[src/rtl/layer_pixel_fetch.sv]
// Layer pixel fetch: pipe stage 3 of the GPU.
// Accepts one per-layer read request at a time and performs the memory reads for it.
// A sprite layer needs one RAM read. A text layer needs a RAM read for the character
// code, then a flash read for the glyph bit.
// The stage returns one pixel (colour, opaque flag and layer ID) per request.
module layer_pixel_fetch #(
   parameter int                 ADDR_W    = 26,
   parameter int                 COLOR_W   = 16,
   parameter logic [COLOR_W-1:0] TRANS_KEY = 16'hF81F,
   parameter int                 TIMEOUT   = 255
) (
   input  logic               clk,
   input  logic               reset,
   input  logic               reqValid,
   output logic               reqReady,
   input  logic               reqReadRamEn,
   input  logic               reqReadFlashEn,
   input  logic [7:0]         reqLayerId,
   input  logic [ADDR_W-1:0]  reqRamBase,
   input  logic [ADDR_W-1:0]  reqRamOffset,
   input  logic [ADDR_W-1:0]  reqFlashBits,
   input  logic [15:0]        reqGlyphBits,
   input  logic [COLOR_W-1:0] reqTextColor,
   output logic               ramReq,
   output logic [ADDR_W-1:0]  ramAddr,
   input  logic               ramAck,
   input  logic [COLOR_W-1:0] ramData,
   output logic               flashReq,
   output logic [ADDR_W-4:0]  flashAddr,
   input  logic               flashAck,
   input  logic [7:0]         flashData,
   output logic               pixValid,
   input  logic               pixReady,
   output logic [COLOR_W-1:0] pixColor,
   output logic               pixOpaque,
   output logic [7:0]         pixLayerId,
   output logic               fetchTimeout
);

   // Wait counter only needs to reach TIMEOUT-1; the abort fires in that cycle.
   localparam int                CNT_W   = (TIMEOUT < 2) ? 1 : $clog2(TIMEOUT);
   localparam logic [CNT_W-1:0] CNT_MAX = CNT_W'(TIMEOUT - 1);

   typedef enum logic [1:0] {IDLE, RAM_RD, FLASH_RD, OUT} state_t;

   state_t               state_q, state_d;
   logic                 ram_req_q, ram_req_d;
   logic                 flash_req_q, flash_req_d;
   logic                 pix_valid_q, pix_valid_d;
   logic                 pix_opaque_q, pix_opaque_d;
   logic                 timeout_q, timeout_d;
   logic [ADDR_W-1:0]    ram_addr_q, ram_addr_d;
   logic [ADDR_W-4:0]    flash_addr_q, flash_addr_d;
   logic [2:0]           bit_sel_q, bit_sel_d;
   logic [COLOR_W-1:0]   pix_color_q, pix_color_d;
   logic [7:0]           layer_id_q, layer_id_d;
   logic                 flash_en_q, flash_en_d;
   logic [ADDR_W-1:0]    flash_bits_q, flash_bits_d;
   logic [15:0]          glyph_bits_q, glyph_bits_d;
   logic [COLOR_W-1:0]   text_color_q, text_color_d;
   logic [CNT_W-1:0]     cnt_q, cnt_d;

   // Glyph bit address, built from the character code that is on ramData in the ack cycle.
   logic [ADDR_W-1:0] bit_addr;
   logic              flash_bit;
   assign bit_addr  = flash_bits_q + ADDR_W'(ramData[7:0]) * ADDR_W'(glyph_bits_q);
   assign flash_bit = flashData[3'd7 - bit_sel_q];

   // Next-state logic and the request/result datapath.
   always_comb begin
      // NOTE: every signal gets a default first, so no path can leave one unassigned and infer a latch.
      state_d      = state_q;
      ram_req_d    = ram_req_q;
      flash_req_d  = flash_req_q;
      pix_valid_d  = pix_valid_q;
      pix_opaque_d = pix_opaque_q;
      timeout_d    = 1'b0;
      ram_addr_d   = ram_addr_q;
      flash_addr_d = flash_addr_q;
      bit_sel_d    = bit_sel_q;
      pix_color_d  = pix_color_q;
      layer_id_d   = layer_id_q;
      flash_en_d   = flash_en_q;
      flash_bits_d = flash_bits_q;
      glyph_bits_d = glyph_bits_q;
      text_color_d = text_color_q;
      cnt_d        = cnt_q;
      case (state_q)
         IDLE: begin
            if (reqValid) begin
               layer_id_d   = reqLayerId;
               flash_en_d   = reqReadFlashEn;
               flash_bits_d = reqFlashBits;
               glyph_bits_d = reqGlyphBits;
               text_color_d = reqTextColor;
               cnt_d        = '0;
               if (reqReadRamEn) begin
                  ram_addr_d = reqRamBase + reqRamOffset;
                  ram_req_d  = 1'b1;
                  state_d    = RAM_RD;
               end else begin
                  // No RAM read requested (flash-only is illegal): transparent pixel.
                  pix_color_d  = '0;
                  pix_opaque_d = 1'b0;
                  pix_valid_d  = 1'b1;
                  state_d      = OUT;
               end
            end
         end
         RAM_RD: begin
            if (ramAck) begin
               ram_req_d = 1'b0;
               cnt_d     = '0;
               if (flash_en_q) begin
                  flash_addr_d = bit_addr[ADDR_W-1:3];
                  bit_sel_d    = bit_addr[2:0];
                  flash_req_d  = 1'b1;
                  state_d      = FLASH_RD;
               end else begin
                  pix_opaque_d = (ramData != TRANS_KEY);
                  pix_color_d  = (ramData != TRANS_KEY) ? ramData : '0;
                  pix_valid_d  = 1'b1;
                  state_d      = OUT;
               end
            end else if (cnt_q == CNT_MAX) begin
               ram_req_d    = 1'b0;
               timeout_d    = 1'b1;
               pix_color_d  = '0;
               pix_opaque_d = 1'b0;
               pix_valid_d  = 1'b1;
               state_d      = OUT;
            end else begin
               cnt_d = cnt_q + 1'b1;
            end
         end
         FLASH_RD: begin
            if (flashAck) begin
               flash_req_d  = 1'b0;
               pix_opaque_d = flash_bit;
               pix_color_d  = flash_bit ? text_color_q : '0;
               pix_valid_d  = 1'b1;
               state_d      = OUT;
            end else if (cnt_q == CNT_MAX) begin
               flash_req_d  = 1'b0;
               timeout_d    = 1'b1;
               pix_color_d  = '0;
               pix_opaque_d = 1'b0;
               pix_valid_d  = 1'b1;
               state_d      = OUT;
            end else begin
               cnt_d = cnt_q + 1'b1;
            end
         end
         OUT: begin
            if (pixReady) begin
               pix_valid_d = 1'b0;
               state_d     = IDLE;
            end
         end
         default: state_d = IDLE;
      endcase
   end

   // State and datapath registers; an async reset drops strobes and the result immediately.
   always_ff @(posedge clk or posedge reset) begin
      if (reset) begin
         state_q      <= IDLE;
         ram_req_q    <= 1'b0;
         flash_req_q  <= 1'b0;
         pix_valid_q  <= 1'b0;
         pix_opaque_q <= 1'b0;
         timeout_q    <= 1'b0;
         ram_addr_q   <= '0;
         flash_addr_q <= '0;
         bit_sel_q    <= '0;
         pix_color_q  <= '0;
         layer_id_q   <= '0;
         flash_en_q   <= 1'b0;
         flash_bits_q <= '0;
         glyph_bits_q <= '0;
         text_color_q <= '0;
         cnt_q        <= '0;
      end else begin
         // NOTE: non-blocking assignments, so every register samples pre-edge values.
         state_q      <= state_d;
         ram_req_q    <= ram_req_d;
         flash_req_q  <= flash_req_d;
         pix_valid_q  <= pix_valid_d;
         pix_opaque_q <= pix_opaque_d;
         timeout_q    <= timeout_d;
         ram_addr_q   <= ram_addr_d;
         flash_addr_q <= flash_addr_d;
         bit_sel_q    <= bit_sel_d;
         pix_color_q  <= pix_color_d;
         layer_id_q   <= layer_id_d;
         flash_en_q   <= flash_en_d;
         flash_bits_q <= flash_bits_d;
         glyph_bits_q <= glyph_bits_d;
         text_color_q <= text_color_d;
         cnt_q        <= cnt_d;
      end
   end

   assign reqReady     = (state_q == IDLE);
   assign ramReq       = ram_req_q;
   assign ramAddr      = ram_addr_q;
   assign flashReq     = flash_req_q;
   assign flashAddr    = flash_addr_q;
   assign pixValid     = pix_valid_q;
   assign pixColor     = pix_color_q;
   assign pixOpaque    = pix_opaque_q;
   assign pixLayerId   = layer_id_q;
   assign fetchTimeout = timeout_q;

endmodule

[config.mk]
export PLATFORM = asap7
export DESIGN_NAME = layer_pixel_fetch
export DESIGN_NICKNAME = d
export VERILOG_FILES = /design/src/rtl/layer_pixel_fetch.sv
export SDC_FILE = /design/constraint.sdc
export NUM_CORES = 1
export LEC_CHECK = 0
export BUFFER_PORTS_ARGS = -buffer_cell BUFx2_ASAP7_75t_R
export CORE_MARGIN = 1.2
export CORE_UTILIZATION = 40
export CORNER = TC
export CTS_CLUSTER_SIZE = 24
export DETAILED_ROUTE_END_ITERATION = 7
export GPL_ROUTABILITY_DRIVEN = 0
export SLEW_MARGIN = 30
export SYNTH_ARGS = -nofsm -noshare
export SYNTH_HDL_FRONTEND = slang
export SYNTH_SLANG_ARGS = --single-unit
[constraint.sdc]
# times in ps, capacitances in fF
create_clock -name clk -period 690 [get_ports clk]
set_clock_uncertainty 5 [all_clocks]
set_input_delay 34.5 -clock clk [delete_from_list [all_inputs] [get_ports clk]]
set_output_delay 34.5 -clock clk [all_outputs]
set_load 1 [all_outputs]
**Word-level counts from Yosys, hierarchy flattened**

Index checks and enable logic that the tools add are counted.

- Flip-flop bits (word level): 150
- Output and inout port bits: 79

- $add $sub $neg: 4
- Multipliers: 1
- Magnitude comparators: 1
- Equality and inequality tests: 15
- Mux-type cells: 52
- Reduce and logical (&&, ||, !) cells: 13

Operator list:

| cell | number |
|---|---|
| $mux 16 | 8 |
| $pmux 16 s3 | 1 |
| $mux 8 | 4 |
| $add 26x24->26 | 1 |
| $add 26x26->26 | 1 |
| $mux 1 | 25 |
| $mul 8x16->24 | 1 |
| $pmux 8 s3 | 1 |
| $ne 16x16->1 const B | 1 |
| $reduce_and 4->1 | 4 |
| $mux 2 | 6 |
| $ne 2x2->1 const B | 6 |
| $ne 3x3->1 const B | 3 |
| $reduce_and 3->1 | 3 |
| $add 8x1->8 const B | 1 |
| $eq 8x8->1 const B | 1 |
| $pmux 2 s4 | 1 |
| $pmux 1 s2 | 3 |
| $eq 2x2->1 const B | 2 |
| $lt 3x4->1 const B | 1 |
| $pmux 1 s4 | 1 |
| $reduce_and 2->1 | 2 |
| $reduce_bool 2->1 | 2 |
| $bmux 1 s3 | 1 |
| other kinds (6) | 6 |

**Depth between registers and ports, before layout**

Gate-level depths: netlist of the first run.

- Depth after elaboration: 6
- Gate-level depth with buffers: 21
- Gate-level depth less buffers: 21

**Worst setup path after synthesis of the first run**

No wires, ideal clock.

- Path kind: input-to-reg
- From: in ramData[1]
- To: reg flash_addr_q[21] (netlist: flashAddr[21])
- Library setup time: 19.9 ps
- Data arrival time: 694.0 ps
- Path slack: -28.9 ps
- Stages: 18
- Buffers on the path: 2
- Path through: BUFx2 -> BUFx2 -> NAND2x1 -> FAx1 -> FAx1 -> XOR2x2 -> FAx1 -> INVx1 -> FAx1 -> MAJx2 -> OA221x2 -> OA222x2 -> OA31x2 -> OA21x2 -> OA211x2 -> OA211x2 -> XNOR2x2 -> AO21x1

- Longest elaborated chain between the ends: 2

Ends and longest elaborated chain:

| element | line | source |
|---|---|---|
| start: declaration | 27 | `input logic [COLOR_W-1:0] ramData,` |
| $mul 8x16->24 | 66 | `assign bit_addr = flash_bits_q + ADDR_W'(ramData[7:0]) * ADDR_W'(glyph_bits_q);` |
| $add 26x24->26 | 66 |  |
| end signal: assignment | 192 | `flash_addr_q <= flash_addr_d;` |
| end: declaration | 53 | `logic [ADDR_W-4:0] flash_addr_q, flash_addr_d;` |

Every way passes these cells.
A chain may end at the register's enable or synchronous reset.

**Final worst setup path of the first run**

- From: reg glyph_bits_q[5]
- To: reg flash_addr_q[21] (netlist: flashAddr[21])

- Longest elaborated chain between the ends: 2

Ends and longest elaborated chain:

| element | line | source |
|---|---|---|
| start: declaration | 59 | `logic [15:0] glyph_bits_q, glyph_bits_d;` |
| start signal: assignment | 198 | `glyph_bits_q <= glyph_bits_d;` |
| $mul 8x16->24 | 66 |  |
| $add 26x24->26 | 66 |  |

Every way passes these cells.

==> results of run 1 <==
## metrics by stage
stage	util, %	cell area (µm²)	hold slack, ps
2_1_floorplan	-	188	40.2
3_3_place_gp	47.1	211	51.8
3_5_place_dp	47.2	211	51.9
4_1_cts	53.0	237	1.37
5_1_grt	53.5	239	0.319
6_report	53.5	239	9.26
## logic make-up after synthesis
| family | after synthesis |
|---|---|
| other | 1 |
| AOI/OAI and AO/OA | 309 |
| and+or+nand+nor | 367 |
| buffers and inverters | 319 |
| xor gates and xnor gates | 100 |
| DFF | 150 |
| adders and majority gates | 151 |
## routing by layer
| metal | wire, µm | track usage [%] | up-vias |
|---|---|---|---|
| M4 | 421 | 3.35 | 161 |
| M2 | 1750 | 23.4 | 7974 |
| M7 | 0 | 0 | - |
| M5 | 186 | 3.17 | 0 |
| M3 | 1990 | 17.5 | 722 |
| M1 | - | - | 5417 |
| M6 | 0 | 0 | 0 |
## flip-flops by register name (all words and copies together), names as in the netlist
name and count:
state_q 2, ramAddr 26, bit_sel_q 3, flashReq 1
flash_en_q 1, fetchTimeout 1, ramReq 1, cnt_q 8
text_color_q 16, pixOpaque 1, glyph_bits_q 16, flash_bits_q 26
pixValid 1, pixLayerId 8, pixColor 16, flashAddr 23
## Yosys cell counts, types with 3 or more instances
| cell type | instances |
|---|---|
| OAI21x1 | 14 |
| OR3x1 | 22 |
| OA22x2 | 13 |
| OR2x2 | 32 |
| OA211x2 | 16 |
| INVx1 | 264 |
| AO21x1 | 92 |
| XNOR2x2 | 55 |
| OA21x2 | 136 |
| AOI21x1 | 9 |
| NAND2x1 | 131 |
| NOR2x1 | 15 |
| BUFx3 | 3 |
| BUFx2 | 52 |
| AND3x1 | 25 |
| OAI22x1 | 17 |
| MAJx2 | 43 |
| FAx1 | 108 |
| DFFASRHQNx1 | 150 |
| AND2x2 | 124 |
| AND4x1 | 5 |
| OR4x1 | 7 |
| XOR2x2 | 45 |
## worst min-delay path by stage
| stage | startpoint | endpoint | slack, ps | cells past startpoint |
|---|---|---|---|---|
| after detailed placement | pixColor[6]$_DFFE_PP0P_ | pixColor[6]$_DFFE_PP0P_ | 52 | 1 |
| after global placement | pixColor[3]$_DFFE_PP0P_ | pixColor[3]$_DFFE_PP0P_ | 52 | 1 |
| after global routing | reqFlashBits[14] | flash_bits_q[14]$_DFFE_PP0P_ | 0.3 | 5 |
| after floorplan | reqFlashBits[0] | flash_bits_q[0]$_DFFE_PP0P_ | 40 | 1 |
| final | reqRamOffset[1] | ramAddr[1]$_DFFE_PP0P_ | 9 | 5 |
| after CTS | reqRamBase[16] | ramAddr[17]$_DFFE_PP0P_ | 1 | 5 |
## critical path, delay by kind of cell, from the launching register on
family                     cells  cell delay [ps]
buffers and inverters          2               38
and+or+nand+nor                1               17
adders and majority gates      5              267
xor gates and xnor gates       2               76
AOI/OAI and AO/OA              7              209
DFF                            1               59
## what timing repair did
action / CTS / global route
setup buffers: 16 / 12
endpoints found under the hold margin: 163 / 3
setup endpoints to repair: 9 / 10
gates resized for setup: 5 / 11
pin swaps: 22 / 24
hold buffers: 266 / 3
## layout make-up
class | instances | area [µm²]
clock buffer | 26 | 4.62
clock inverter | 5 | 0.437
fill | 2500 | 208
inverter | 264 | 11.8
multi-input combinational | 927 | 109
sequential | 150 | 56.9
tap | 156 | 4.55
tie | 150 | 6.56
timing repair buffer | 585 | 45.0
==> metrics.md, run 1 <==
| Metric | Value |
|---|---|
| Commonest non-fill, non-tap cells in the layout | `501 x BUFx2, 251 x INVx1, 150 x DFFASRHQNx1, 150 x TIEHIx1, 136 x OA21x2` |
| CP arrival | `759 ps` |
| Final Hold Vio Count | `0` |
| Crit. Startpoint | `glyph_bits_q[5]$_DFFE_PP0P_` |
| CP Class | `register to register` |
| Cell Count, Final, Fillers Out | `2,263` |
| Global route overflow | `0` |
| Main synth FF type | `DFFASRHQNx1` |
| Setup TNS | `-3.52 ps` |
| Setup crit end | `flashAddr[21]$_DFFE_PP0P_` |
| Fmax achieved | `1440 MHz` |
| Drt drc | `0` |
| Wire length per cell | `1.92 µm` |
| Fin crit share | `101%` |
| Number of I/O port buffers | `228` |
| Die area | `562 µm²` |
| Post-synthesis sequential element count | `150` |
| CP startpoint kind | `register` |
| Top-area cell type share of the netlist area | `31.3%` |
| R2r endpoint | `flashAddr[21]$_DFFE_PP0P_` |
| Vias per cell | `6.31` |
| Die W | `23.7 µm` |
| Root Driver | `BUFx4` |
| Leading area contributor after synthesis | `DFFASRHQNx1` |
| Compound-Gate Fraction of Synth Area | `18.1%` |
| P&R area growth vs syn | `31.6%` |
| Adder-Cell Fraction of Synth Area | `15.3%` |
| Vias | `14,300` |
| Placed cell count | `1,933` |
| Post-layout min period | `694 ps` |
| Initial Util | `40.6%` |
| Cts bufs inserted | `17` |
| Simple-Gate Fraction of Synth Area | `17.9%` |
| CP Data Required Time | `756 ps` |
| Number of global-route vias before repair | `13,500` |
| Final Setup Violations | `1` |
| Maxcap violations | `0` |
| Yosys warns | `1` |
| Clk slew on worst S/H paths | `16 ps` |
| R2R Path Start | `glyph_bits_q[5]$_DFFE_PP0P_` |
| Dpl ws | `-29.0 ps` |
| Die Y-Extent | `23.7 µm` |
| Largest net degree at the start of global routing | `99` |
| Min setup slack post-route | `-3.52 ps` |
| Detail Route Antenna Nets | `0` |
| CP cell instances | `INVx2, NAND2x1, FAx1, FAx1, XOR2x2, FAx1, INVx1, FAx1, MAJx2, OA221x2, OA222x2, OA31x2, OA21x2, OA211x2, OA211x2, XNOR2x2, AO21x1` |
| Final Max Tran Viols | `0` |
| Worst-Skew Late Latency | `92 ps` |
| R2R depth | `17` |
| Diode count | `0` |
| H-tree Lvls | `4` |
| Crit-path slowest cell | `FAx1` |
| Failing checks | `setup timing` |
| DR pass1 iterations | `4` |
| Sequential fraction of the synthesis area | `31.3%` |
| Critical path's largest stage delay | `75 ps` |
| Ranking of synthesized cells by area | `DFFASRHQNx1 31%, FAx1 12%, OA21x2 7.6%, INVx1 6.4%, NAND2x1 6.3%` |
| Total wire length | `4350 µm` |
| Worst path most repeated cell | `FAx1` |
| CP Max Fanout | `3` |
| RSZ-0062 raised after global routing | `yes` |
| Post-synthesis xor/xnor area fraction | `8.83%` |
| Rows | `78` |
| CTS max path bufs | `2` |
| Cell area after synthesis | `182 µm²` |
| GRT Total Usage | `9.59%` |
| Commonest non-fill, non-tap cell in the layout | `BUFx2` |
| Synth cell types | `37` |
| Share of layout cells above drive strength 1 | `52.2%` |
| Nets | `2,353` |
| Mapped Avg Cell Area | `0.130 µm²` |
| Hpwl dp | `3370 µm` |
| CP Capture Type | `register` |
| Iter 0 DRT Violations | `286` |
| Main combinational cell family by area after synthesis | `compound AO/OA/AOI/OAI gates` |
| Min-Delay Path Class | `input port to register` |
| CTS tree | `built` |
| R2R setup slack | `-4 ps` |
| Clk sinks | `150` |
| Worst-Margin Slew | `216 ps` |
| Core area | `447 µm²` |
| Max-slew headroom | `32.6%` |
| Status | `complete, but fails checks` |
| Share of flip-flops with an asynchronous set or reset | `100%` |
| I/O pin total | `229` |
| Global-route wire length before repair | `6900 µm` |
| Syn Inst Count | `1,397` |
Power of run 1 is not shown: default switching activity piles up to over one toggle a cycle in this logic, so the estimate is an artifact.
==> inputs of run 2 (changes only) <==
--- a/config.mk
+++ b/config.mk
@@ -12,6 +12,8 @@
 export CTS_CLUSTER_SIZE = 24
 export DETAILED_ROUTE_END_ITERATION = 7
 export GPL_ROUTABILITY_DRIVEN = 0
+export PLACE_DENSITY = 0.61
+export RECOVER_POWER = 50
 export SLEW_MARGIN = 30
 export SYNTH_ARGS = -nofsm -noshare
 export SYNTH_HDL_FRONTEND = slang
==> constraint.sdc (replaced) <==
# times in ps, capacitances in fF
create_clock -name clk -period 690 [get_ports clk]
set_clock_uncertainty 5 [all_clocks]
set_input_delay 34.5 -clock clk [delete_from_list [all_inputs] [get_ports clk]]
set_output_delay 34.5 -clock clk [all_outputs]
set_load 0.5 [all_outputs]
==> metrics.md, run 2 (synthesis results as in run 1) <==
| Metric | Value |
|---|---|
| Root Driver | `BUFx4` |
| Post-route cell area | `242 µm²` |
| Total wire length | `4440 µm` |
| Worst-Skew Late Latency | `93 ps` |
| Share of layout cells above drive strength 1 | `52.9%` |
| Failing checks | `capacitance limit, slew limit, setup timing` |
| Global-route wire length before repair | `7010 µm` |
| Vias | `14,600` |
| Status | `complete, but fails checks` |
| CP startpoint kind | `register` |
| Die Y-Extent | `23.7 µm` |
| Global route overflow | `0` |
| Drt drc | `0` |
| M2 usage | `23.4%` |
| RSZ-0062 raised after global routing | `yes` |
| DR pass1 iterations | `4` |
| Final Hold Vio Count | `0` |
| CP Data Required Time | `756 ps` |
| Min-Delay Path Class | `input port to register` |
| Final Max Tran Viols | `137` |
| CP Capture Type | `register` |
| Fin crit share | `100%` |
| GR M3 Demand/Resource | `17.8%` |
| CP arrival | `758 ps` |
| Number of global-route vias before repair | `13,800` |
| Setup TNS | `-1.29 ps` |
| Post-layout min period | `691 ps` |
| Number of I/O port buffers | `228` |
| Largest net degree at the start of global routing | `84` |
| I/O pin total | `229` |
| Worst-Margin Slew | `478 ps` |
| P&R area growth vs syn | `33.4%` |
| Die area | `562 µm²` |
| Clk slew on worst S/H paths | `17 ps` |
| Nets | `2,384` |
| Global routing usage on M4 | `3.93%` |
| Maxcap violations | `1` |
| Fill cell count | `2,446` |
| Final core occ | `54.2%` |
| Diode count | `0` |
| Detail Route Antenna Nets | `0` |
| Cts bufs inserted | `17` |
| Clk sinks | `150` |
| GRT Total Usage | `9.71%` |
| H-tree Lvls | `4` |
| Core area | `447 µm²` |
| CP Max Fanout | `3` |
| CTS tree | `built` |
| Commonest non-fill, non-tap cell in the layout | `BUFx2` |
| Vias per cell | `6.36` |
| Fmax achieved | `1450 MHz` |
| CTS max path bufs | `2` |
| CP Class | `register to register` |
| Max-slew headroom | `-49.5%` |
| Placed cell areas | `212 µm²` |
| Die W | `23.7 µm` |
| Final Setup Violations | `1` |
| Commonest non-fill, non-tap cells in the layout | `510 x BUFx2, 251 x INVx1, 150 x DFFASRHQNx1, 150 x TIEHIx1, 136 x OA21x2` |
| Iter 0 DRT Violations | `357` |
| Gr busiest metal | `M2` |
| Wire length per cell | `1.93 µm` |
| Rows | `78` |
| Min setup slack post-route | `-1.29 ps` |
| Hpwl dp | `3360 µm` |
| Initial Util | `40.6%` |
==> run 2: changes by cell type in the layout (fill, tap and decap cells not counted), sizes merged <==
cell,delta
BUF,+24
INV,+5
CKINVDC,+3
==> run 2: repair_timing <==
item	CTS	global route
cloned	0	0
pin swaps	32	22
hold buffers	273	8
gates resized for setup	8	15
hold endpoints to repair	166	8
endpoints found under the setup margin	9	11
setup buffers	19	20
==> run 2: worst paths after layout <==
check / slack (ps) / start / depth (start not counted) / to
setup / recovery: -1 / glyph_bits_q[5]$_DFFE_PP0P_ / 19 / flashAddr[21]$_DFFE_PP0P_
hold / removal: 9 / ramData[3] / 5 / pixColor[3]$_DFFE_PP0P_
setup reg to reg: -1 / glyph_bits_q[5]$_DFFE_PP0P_ / 19 / flashAddr[21]$_DFFE_PP0P_
hold reg to reg: 51 / flashReq$_DFFE_PP0P_ / 1 / flashReq$_DFFE_PP0P_
max in group asynchronous: 257 / reset / 6 / flashAddr[9]$_DFFE_PP0P_
min in group asynchronous: 106 / reset / 5 / text_color_q[15]$_DFFE_PP0P_
==> run 2: final cells by class <==
cell class | instances | area (µm²) | share of cell area [%]
Multi-Input combinational cell | 927 | 109 | 45.2
Sequential cell | 150 | 56.9 | 23.5
Timing Repair Buffer | 616 | 47.3 | 19.5
Inverter | 264 | 11.7 | 4.85
Tie cell | 150 | 6.56 | 2.71
Tap cell | 156 | 4.55 | 1.88
Clock buffer | 19 | 3.75 | 1.55
Clock inverter | 13 | 2.03 | 0.837
==> run 2: through the flow <==
stage | instances | setup WS [ps] | hold slack (ps)
final | 2295 | -1.29 | 8.64
after global routing | 2295 | -24.4 | 0.0164
after CTS | 2267 | -3.24 | 0.195
after detailed placement | 1944 | -32.3 | 52.0
after global placement | 1942 | -21.1 | 51.7
after floorplan | 1546 | -3.37 | 40.2
==> run 2: per-layer routing <==
metal  routed length [µm]  vias up
M7                      0        -
M6                      0        2
M5                    175        2
M4                    504      164
M3                   2010      854
M2                   1750     8102
M1                      -     5480
==> run 2: worst max-delay path, stage by stage, from the launching register on <==
cell and delay, ps:
DFFASRHQNx1 59, INVx2 12, NAND2x1 16, FAx1 71
FAx1 64, BUFx3 29, XOR2x2 29, FAx1 53
BUFx3 27, INVx2 9, FAx1 21, MAJx2 35
OA221x2 35, OA222x2 35, OA31x2 26, OA21x2 28
OA211x2 35, OA211x2 33, XNOR2x2 29, AO21x1 17
Power of run 2 is left out for the same reason.
==> inputs of run 3 (changes only) <==
--- a/config.mk
+++ b/config.mk
@@ -6,9 +6,10 @@
 export NUM_CORES = 1
 export LEC_CHECK = 0
 export BUFFER_PORTS_ARGS = -buffer_cell BUFx2_ASAP7_75t_R
-export CORE_MARGIN = 1.2
+export CORE_MARGIN = 1
 export CORE_UTILIZATION = 40
 export CORNER = TC
+export CTS_CLUSTER_DIAMETER = 5
 export CTS_CLUSTER_SIZE = 24
 export DETAILED_ROUTE_END_ITERATION = 7
 export GPL_ROUTABILITY_DRIVEN = 0
==> metrics.md, run 3 (synthesis results as in run 1) <==
| Metric | Value |
|---|---|
| Status | `complete, but fails checks` |
| Failing checks | `capacitance limit, slew limit` |
| Global-route wire length before repair | `6790 µm` |
| Commonest non-fill, non-tap cell in the layout | `BUFx2` |
| Diode count | `0` |
| CTS tree | `built` |
| Dpl ws | `-39.2 ps` |
| Final Max Tran Viols | `66` |
| P&R area growth vs syn | `31.4%` |
| Iter 0 DRT Violations | `357` |
| GR M3 Demand/Resource | `18.3%` |
| Nets | `2,312` |
| Clk sinks | `150` |
| Vias per cell | `6.33` |
| Hold path cells | `5` |
| Cts bufs inserted | `17` |
| Min setup slack post-route | `1.60 ps` |
| Wire length per cell | `1.93 µm` |
| Total wire length | `4290 µm` |
| H-tree Lvls | `4` |
| CP Data Required Time | `746 ps` |
| Worst hold slack | `4.32 ps` |
| M2 usage | `23.4%` |
| Number of global-route vias before repair | `13,500` |
| R2R depth | `19` |
| Number of I/O port buffers | `228` |
| GRT Total Usage | `9.85%` |
| Vias | `14,100` |
| Die area | `543 µm²` |
| Global route overflow | `0` |
| Die Y-Extent | `23.3 µm` |
| CP Max Fanout | `4` |
| Root Driver | `BUFx8` |
| Core area | `448 µm²` |
| RSZ-0062 raised after global routing | `yes` |
| Final Setup Violations | `0` |
| Fmax achieved | `1450 MHz` |
| CTS max path bufs | `2` |
| WHS Endpoint | `pixColor[10]$_DFFE_PP0P_` |
| R2R setup slack | `2 ps` |
| Drt drc | `0` |
| Max-slew headroom | `-85.9%` |
| Hpwl dp | `3380 µm` |
| I/O pin total | `229` |
| Commonest non-fill, non-tap cells in the layout | `427 x BUFx2, 254 x INVx1, 150 x DFFASRHQNx1, 150 x TIEHIx1, 136 x OA21x2` |
| Hold path start | `ramData[10]` |
| Detail Route Antenna Nets | `0` |
| Clk slew on worst S/H paths | `14 ps` |
| CP Class | `register to register` |
| R2r endpoint | `flashAddr[21]$_DFFE_PP0P_` |
| Final core occ | `53.3%` |
| Fill cell count | `2,493` |
| Maxcap violations | `1` |
| R2R Path Start | `glyph_bits_q[4]$_DFFE_PP0P_` |
| DR pass1 iterations | `4` |
| CP startpoint kind | `register` |
| Gr busiest metal | `M2` |
| Share of layout cells above drive strength 1 | `51.0%` |
| Min-Delay Path Class | `input port to register` |
| Global routing usage on M4 | `4.26%` |
| Worst-Skew Late Latency | `83 ps` |
| CP arrival | `744 ps` |
| Fin crit share | `99.8%` |
| Worst-Margin Slew | `595 ps` |
| Largest net degree at the start of global routing | `87` |
| Post-layout min period | `688 ps` |
| Die W | `23.3 µm` |
| CP Capture Type | `register` |
| Initial Util | `40.5%` |
| Final Hold Vio Count | `0` |
| Rows | `78` |
-- run 3: critical path, stage by stage (launching register included) --
cell and delay (ps):
DFFASRHQNx1 58, INVx2 14, NAND2x1 17, FAx1 72, FAx1 61, BUFx3 29, XOR2x2 28, FAx1 51
BUFx3 27, INVx2 9, FAx1 20, MAJx2 35, OA221x2 35, OA222x2 35, OA31x2 26, OA21x2 29
OA211x2 35, OA211x2 33, XNOR2x2 29, AO21x1 17
-- run 3: repair_timing --
action                                  4_1_cts  5_1_grt
pin swaps                                    20       25
gates resized for setup                       5        9
hold endpoints to repair                    147        1
hold buffers                                196        1
gates cloned                                  0        0
endpoints found under the setup margin       10       11
setup buffers                                14       22
-- run 3: through the flow --
step	cell area, µm²	instances	TNS [ps]
6_report	239	2223	0
4_1_cts	236	2199	-12.1
3_3_place_gp	213	1954	-78.4
3_5_place_dp	213	1957	-156
5_1_grt	239	2223	-63.9
2_1_floorplan	188	1546	-3.37
-- run 3: per-layer routing --
| layer | up-vias | wire length (µm) | share of wire (%) |
|---|---|---|---|
| M4 | 151 | 453 | 11 |
| M6 | 0 | 0 | 0 |
| M3 | 708 | 1970 | 46 |
| M5 | 2 | 157 | 3.7 |
| M7 | - | 0 | 0 |
| M2 | 7883 | 1710 | 40 |
| M1 | 5338 | - | - |
-- run 3: worst max path at each step --
stage	start	slack, ps	end	cells past startpoint
2_1_floorplan	glyph_bits_q[0]$_DFFE_PP0P_	-3	flashAddr[21]$_DFFE_PP0P_	18
3_3_place_gp	glyph_bits_q[4]$_DFFE_PP0P_	-31	flashAddr[21]$_DFFE_PP0P_	19
3_5_place_dp	ramData[1]	-39	flashAddr[21]$_DFFE_PP0P_	18
4_1_cts	glyph_bits_q[5]$_DFFE_PP0P_	-12	flashAddr[21]$_DFFE_PP0P_	19
5_1_grt	glyph_bits_q[5]$_DFFE_PP0P_	-26	flashAddr[21]$_DFFE_PP0P_	18
6_report	glyph_bits_q[4]$_DFFE_PP0P_	2	flashAddr[21]$_DFFE_PP0P_	19
-- run 3: area by class of cell --
type | instances | area, µm² | area share, %
clock buffer | 17 | 5.31 | 2.22
clock inverter | 15 | 2.29 | 0.959
inverter | 264 | 11.7 | 4.90
multi-input combinational | 927 | 109 | 45.8
sequential | 150 | 56.9 | 23.8
tap | 156 | 4.55 | 1.91
tie | 150 | 6.56 | 2.75
timing repair buffer | 544 | 42.0 | 17.6
Power of run 3 is left out for the same reason.
